File: config.mk
export PLATFORM = asap7
export DESIGN_NAME = serial_adder_ctrl
export DESIGN_NICKNAME = d
export VERILOG_FILES = /design/src/rtl/serial_adder_ctrl.sv
export SDC_FILE = /design/constraint.sdc
export NUM_CORES = 1
export LEC_CHECK = 0
export BUFFER_PORTS_ARGS = -buffer_cell BUFx4_ASAP7_75t_R
export CAP_MARGIN = 30
export CORE_MARGIN = 1
export CORE_UTILIZATION = 40
export CORNER = WC
export CTS_BUF_LIST = BUFx4_ASAP7_75t_R BUFx8_ASAP7_75t_R
export DETAILED_ROUTE_END_ITERATION = 12
export PLACE_DENSITY = 0.7
export SLEW_MARGIN = 20
export SYNTH_ARGS = -nofsm -noshare
export SYNTH_HDL_FRONTEND = slang
export SYNTH_SLANG_ARGS = --single-unit
File: constraint.sdc
# times in ps, capacitances in fF
create_clock -name clk -period 350 [get_ports clk]
set_input_delay 35 -clock clk [delete_from_list [all_inputs] [get_ports clk]]
set_output_delay 35 -clock clk [all_outputs]
set_load 5 [all_outputs]
File: src/rtl/serial_adder_ctrl.sv
// Bit-serial WIDTH-bit adder: one full_adder cell processes one bit pair per clock,
// LSB first, between a valid/ready operand handshake and a valid/ready result handshake.

module full_adder (
  input  logic a,
  input  logic b,
  input  logic cin,
  output logic s,
  output logic cout
);
  assign s    = a ^ b ^ cin;
  assign cout = (a & b) | (cin & (a ^ b));
endmodule

module serial_adder_ctrl #(
  parameter int WIDTH = 8
) (
  input  logic             clk,
  input  logic             rst_n,
  input  logic             in_valid,
  output logic             in_ready,
  input  logic [WIDTH-1:0] a,
  input  logic [WIDTH-1:0] b,
  input  logic             cin,
  output logic             out_valid,
  input  logic             out_ready,
  output logic [WIDTH-1:0] sum,
  output logic             cout,
  output logic             busy
);
  localparam int CNT_W = $clog2(WIDTH);

  typedef enum logic [1:0] {S_IDLE, S_ADD, S_DONE} state_t;

  state_t           state_q, state_d;
  logic [WIDTH-1:0] a_q, a_d;
  logic [WIDTH-1:0] b_q, b_d;
  logic [WIDTH-1:0] sum_q, sum_d;
  logic             carry_q, carry_d;
  logic [CNT_W-1:0] cnt_q, cnt_d;
  logic             fa_s, fa_cout;
  logic             last_bit;

  full_adder u_fa (
    .a    (a_q[0]),
    .b    (b_q[0]),
    .cin  (carry_q),
    .s    (fa_s),
    .cout (fa_cout)
  );

  assign last_bit = (cnt_q == CNT_W'(WIDTH - 1));

  // State register plus datapath flops.
  always_ff @(posedge clk or negedge rst_n) begin
    if (!rst_n) begin
      state_q <= S_IDLE;
      a_q     <= '0;
      b_q     <= '0;
      sum_q   <= '0;
      carry_q <= 1'b0;
      cnt_q   <= '0;
    end else begin
      state_q <= state_d;
      a_q     <= a_d;
      b_q     <= b_d;
      sum_q   <= sum_d;
      carry_q <= carry_d;
      cnt_q   <= cnt_d;
    end
  end

  always_comb begin
    state_d = state_q;
    case (state_q)
      S_IDLE:  if (in_valid)  state_d = S_ADD;
      S_ADD:   if (last_bit)  state_d = S_DONE;
      S_DONE:  if (out_ready) state_d = S_IDLE;
      default: state_d = S_IDLE;
    endcase
  end

  // Datapath next-state: operands load only at the accepting edge, then shift right.
  always_comb begin
    a_d     = a_q;
    b_d     = b_q;
    sum_d   = sum_q;
    carry_d = carry_q;
    cnt_d   = cnt_q;
    if (state_q == S_IDLE && in_valid) begin
      a_d     = a;
      b_d     = b;
      carry_d = cin;
      cnt_d   = '0;
    end else if (state_q == S_ADD) begin
      sum_d   = {fa_s, sum_q[WIDTH-1:1]};
      carry_d = fa_cout;
      a_d     = a_q >> 1;
      b_d     = b_q >> 1;
      cnt_d   = cnt_q + CNT_W'(1);
    end
  end

  always_comb begin
    in_ready  = (state_q == S_IDLE);
    busy      = (state_q == S_ADD);
    out_valid = (state_q == S_DONE);
    sum       = sum_q;
    cout      = carry_q;
  end

endmodule

==> results of run 1 <==
## report_power, final
part | internal [mW] | total [mW] | switching [mW] | leakage (nW)
combinational | 0.107 | 0.216 | 0.109 | 186
sequential | 0.122 | 0.136 | 0.0134 | 68.7
clock | 0.0222 | 0.0497 | 0.0275 | 10.7
total | 0.252 | 0.402 | 0.150 | 266
## layout make-up
class,count,area [µm²]
clock buffers,5,0.5103
clock inverters,3,0.1895
fillers,254,22.56
inverters,32,1.502
multi-input cells,54,6.707
flip-flops and latches,30,11.37
well taps,52,1.516
tie cells,30,1.312
repair buffers,49,4.666
repair inverters,1,0.08748
## timing repair
| item | 4_1_cts | 5_1_grt |
|---|---|---|
| gates resized for setup | 5 | 1 |
| hold buffers | 5 | 0 |
| gates cloned | 1 | 0 |
| hold endpoints to repair | 33 | 0 |
| setup buffers | 5 | 5 |
| setup endpoints to repair | 3 | 3 |
| pin swaps | 1 | 1 |
## sequential cells by signal, indices dropped and copies added, names as in the netlist
signal   flops
state_q      2
sum          8
cout         1
b_q          8
cnt_q        3
a_q          8
## cell usage in the layout (no fill, tap or decap), drive strengths merged
cell type	instances
AND2	2
NOR3	2
AND3	3
NAND2	2
AO21	5
INV	36
TIEHI	30
AO222	15
BUF	54
OA21	8
DFFASRHQN	30
OR3	10
OAI21	3
OR2	2
FA	1
AOI21	1
## layer usage
metal  up-vias  global-route usage  part of all wire
M1         549                   -                 -
M2         815              0.1138              0.35
M3         100              0.1131              0.49
M4          33             0.02045             0.078
M5           0             0.04421             0.085
M6           0                   0                 0
M7           -                   0                 0
## critical path, cell delays in order (launching register included)
cell and delay (ps):
DFFASRHQNx1 107, BUFx6f 40, AND2x2 31, BUFx4 47
## through the flow
stage                     hold WS (ps)    util  instance area (µm²)  setup slack, ps  total power, mW
after floorplan                  6.752       -                22.16            26.83           0.3122
after global placement           63.37  0.5127                25.85            30.38           0.3319
after detailed placement         63.55  0.5127                25.85            21.49           0.3366
after CTS                        4.175  0.5451                27.48            4.271           0.3968
after global routing             1.225  0.5526                27.86            2.554           0.4150
final                            5.230  0.5526                27.86            12.34           0.4017
## worst min-delay path by stage
stage | to | slack [ps] | depth (start not counted)
after global placement | b_q[4] | 63 | 1
final | b_q[6] | 5 | 2
after floorplan | a_q[0] | 7 | 0
after global routing | b_q[6] | 1 | 2
after CTS | b_q[6] | 4 | 2
after detailed placement | b_q[4] | 64 | 1
## cells by family after synthesis
family          count (synthesis)  share of synthesized area
flops                          30                     0.5443
buf+inv                        40                     0.1326
fa+ha+maj                       1                   0.009770
other cells                     1                   0.002094
compound gates                 32                     0.2080
simple gates                   21                     0.1033
==> results.yml, run 1 <==
outcome:
  status: "finished clean"
die:
  rows: 26
  start_util: 0.4144
  die_h_um: 9.227
  fp.dieArea_um2: 85.14
  core_area_um2: 50.42
  io-pin-count: 33
  dieWidth_um: 9.227
sta:
  worst_pin_slew_ps: 198.5
  period_needed_ps: 337.7
  fin_skew_ps: 4.982
  maxSlewViolCount: 0
  final_hold_viol_count: 0
  relSlewSlack: 0.3798
  clock.fmax_mhz: 2962
  min_period_over_period: 0.9647
  setup_viol: 0
  rsz0062_at_grt: "false"
  tns_ps: 0
route:
  m4_length_um: 30
  wl_um: 386
  vias: 1497
  m2_length_um: 134
  ant_nets: 0
  wl_m3_um: 188
  wl_per_cell_um: 1.508
  dr.pass1.iters: 3
  dr.first_iter.drc_count: 34
  drc: 0
  avgViaCountPerCell: 5.848
critical_path:
  cp.required_ps: 315
  crit_fanout: 6
  ff2ff_path_depth: 6
  critPathLaunchType: "flop"
  arrival_ps: 303
  crit_end: "in_ready"
  crit_type: "reg -> out"
  regToRegEndpoint: "cnt_q[2]"
  startpoint: "state_q[0]"
  endpoint_kind: "output port"
  rrSetupSlack_ps: 16
  r2r_start: "state_q[0]"
finish:
  num_antenna_cells: 0
  drive_gt1_frac: 0.4412
  syn_to_final_growth_pct: 33.36
  fin_cells: 256
  final_nets: 225
min_path:
  hold_class: "in -> reg"
  min_from: "b[6]"
clocking:
  htree_levels: 2
  clkSinkCount: 30
  clockBufferDepth: 2
  path_clk_slew_ps: 31
  numCtsBuffers: 5
  cts_tree: "built"
  clkLatencyLatePin_ps: 78
  cts_root_buffer: "BUFx4"
placement:
  port_buffers: 32
  hpwl_um: 269.8
  place_congestion: 0.4927
  dp_cells: 232
synthesis:
  syn-cell-area_um2: 20.89
  synth.avg_cell_area_um2: 0.1671
  ys_warn_count: 1
  syn_inst: 125
  ys_top_cells_by_count: "DFFASRHQNx1 (30), INVx1 (30), AO222x2 (15)"
  async_flop_share: 1.000
  yosysTopAreaCellShare: 0.5443
  synth_top_area_cell: "DFFASRHQNx1"
  yosysSeqAreaShare: 0.5443
  ys_ff_latch: 30
  ys_types: 23
  synthTopCellsByArea: "DFFASRHQNx1 (54%), AO222x2 (13%), INVx1 (6.3%), OR3x1 (4.2%), OA21x2 (3.9%)"
  synthFlopType: "DFFASRHQNx1"
job:
  cap_violations: 0
global_route:
  grt_pass1_vias: 1455
  grt_usage: 0.05893
  grt_max_degree: 31
  grt-ovfl-total: 0
  grt_pass1_wl_um: 631
pwr:
  p_per_area_nw_per_um2: 14420
  power.leakage_nw: 265.6
  ir_drop_uv: 3153
No activity file was read; power rests on OpenSTA's default activity.
==> run 2: changes to the inputs <==
==> constraint.sdc (replaced) <==
# times in ps, capacitances in fF
create_clock -name clk -period 350 [get_ports clk]
set_input_delay 0 -clock clk [delete_from_list [all_inputs] [get_ports clk]]
set_output_delay 0 -clock clk [all_outputs]
set_load 5 [all_outputs]
==> run 2 against run 1 <==
Combinational power decreased by 3%; sequential power about the same; maximum frequency decreased by 0.85%; critical endpoint is now busy; largest cell class unchanged.
==> results.yml, run 2 (synthesis results as in run 1) <==
route:
  ant_nets: 0
  vias: 1533
  dr.first_iter.drc_count: 89
  dr.pass1.iters: 3
  drc: 0
  wl_per_cell_um: 1.432
  wl_um: 388
  avgViaCountPerCell: 5.657
finish:
  num_antenna_cells: 0
  drive_gt1_frac: 0.4795
  finalCoreUtilization: 0.5740
  syn_to_final_growth_pct: 38.52
  fin_cells: 271
  mostFrequentLayoutCell: "BUFx4"
  layout_common_cells: "BUFx4 (37), BUFx2 (33), DFFASRHQNx1 (30), TIEHIx1 (30), INVx1 (29)"
  final_nets: 242
sta:
  worst_pin_slew_ps: 203.8
  setup_slack_ps: 9.457
  relSlewSlack: 0.3633
  min_period_over_period: 0.9730
  clock.fmax_mhz: 2936
  setup_viol: 0
  fin_skew_ps: 4.761
  period_needed_ps: 340.5
  final_hold_viol_count: 0
  maxSlewViolCount: 0
critical_path:
  slowest_delay_ps: 126
  startpoint: "state_q[1]"
  r2r_start: "state_q[1]"
  slowest_stage: "DFFASRHQNx1"
  critPathLaunchType: "flop"
  cp.required_ps: 350
  crit_chain: "NAND2x2, INVx6, BUFx4"
  arrival_ps: 341
  crit_fanout: 15
  endpoint_kind: "output port"
  crit_type: "reg -> out"
job:
  cap_violations: 0
clocking:
  numCtsBuffers: 5
  cts_root_buffer: "BUFx4"
  cts_tree: "built"
  htree_levels: 2
  clockBufferDepth: 2
  clkSinkCount: 30
  path_clk_slew_ps: 29
  clkLatencyLatePin_ps: 76
die:
  dieWidth_um: 9.227
  start_util: 0.4144
  io-pin-count: 33
  die_h_um: 9.227
  fp.dieArea_um2: 85.14
  core_area_um2: 50.42
  rows: 26
min_path:
  min_from: "a[3]"
  hold_class: "in -> reg"
global_route:
  grt_max_degree: 31
  grt-ovfl-total: 0
  grt_pass1_vias: 1524
  grt_pass1_wl_um: 645
  grt_usage: 0.05840
placement:
  place_congestion: 0.4939
  port_buffers: 32
  hpwl_um: 264.9
  dp_cells: 232
  place_ws_ps: 25.00
pwr:
  p_total_mw: 0.3959
  power.leakage_nw: 275.6
  p_per_area_nw_per_um2: 13680
  ir_drop_uv: 2799
outcome:
  status: "finished clean"
run 2: routing by layer:
metal  routed length, µm  vias to the layer above  track usage
M7                     0                        -            0
M6                     0                        0            0
M5                    26                        0      0.02981
M4                    29                       26      0.01950
M3                   193                       88       0.1160
M2                   139                      837       0.1211
M1                     -                      582            -
run 2: worst paths after layout:
kind,to,slack (ps),depth (start not counted)
worst max-delay path,busy,9,3
worst min register to register,cnt_q[2],87,1
worst max register to register,b_q[6],16,4
min in group asynchronous,b_q[7],13,3
worst min-delay path,a_q[3],3,3
max in group asynchronous,state_q[0],289,3
run 2: per-stage QoR:
| stage | TNS [ps] | hold slack (ps) | area, µm² |
|---|---|---|---|
| finish | 0 | 2.812 | 28.94 |
| global route | -2.564 | 0.4849 | 28.94 |
| CTS | -5.875 | 0.5618 | 28.40 |
| detailed placement | 0 | 29.40 | 25.79 |
| global placement | 0 | 28.40 | 25.79 |
| floorplan | 0 | -28.25 | 22.16 |
run 2: critical path, delay by kind of cell (launching register included):
family,cells,cell delay (ps)
buffers and inverters,2,85
DFF,1,126
and+or+nand+nor,1,52
run 2: layout make-up:
class	count	area [µm²]
fillers	252	21.48
flip-flops and latches	30	11.37
multi-input cells	54	6.707
repair buffers	66	5.759
well taps	52	1.516
inverters	32	1.502
tie cells	30	1.312
clock buffers	6	0.6853
repair inverters	1	0.08748
run 2: timing repair:
action | CTS | global route
setup buffers | 2 | 3
hold endpoints to repair | 49 | 3
pin swaps | 0 | 1
endpoints found under the setup margin | 2 | 2
gates cloned | 0 | 1
gates resized for setup | 2 | 1
hold buffers | 24 | 3
run 2: power by group:
part / switching [mW] / leakage, nW / internal [mW] / total [mW]
clock: 0.0238 / 11.6 / 0.0276 / 0.0514
sequential: 0.0129 / 68.7 / 0.122 / 0.135
combinational: 0.107 / 195 / 0.102 / 0.209
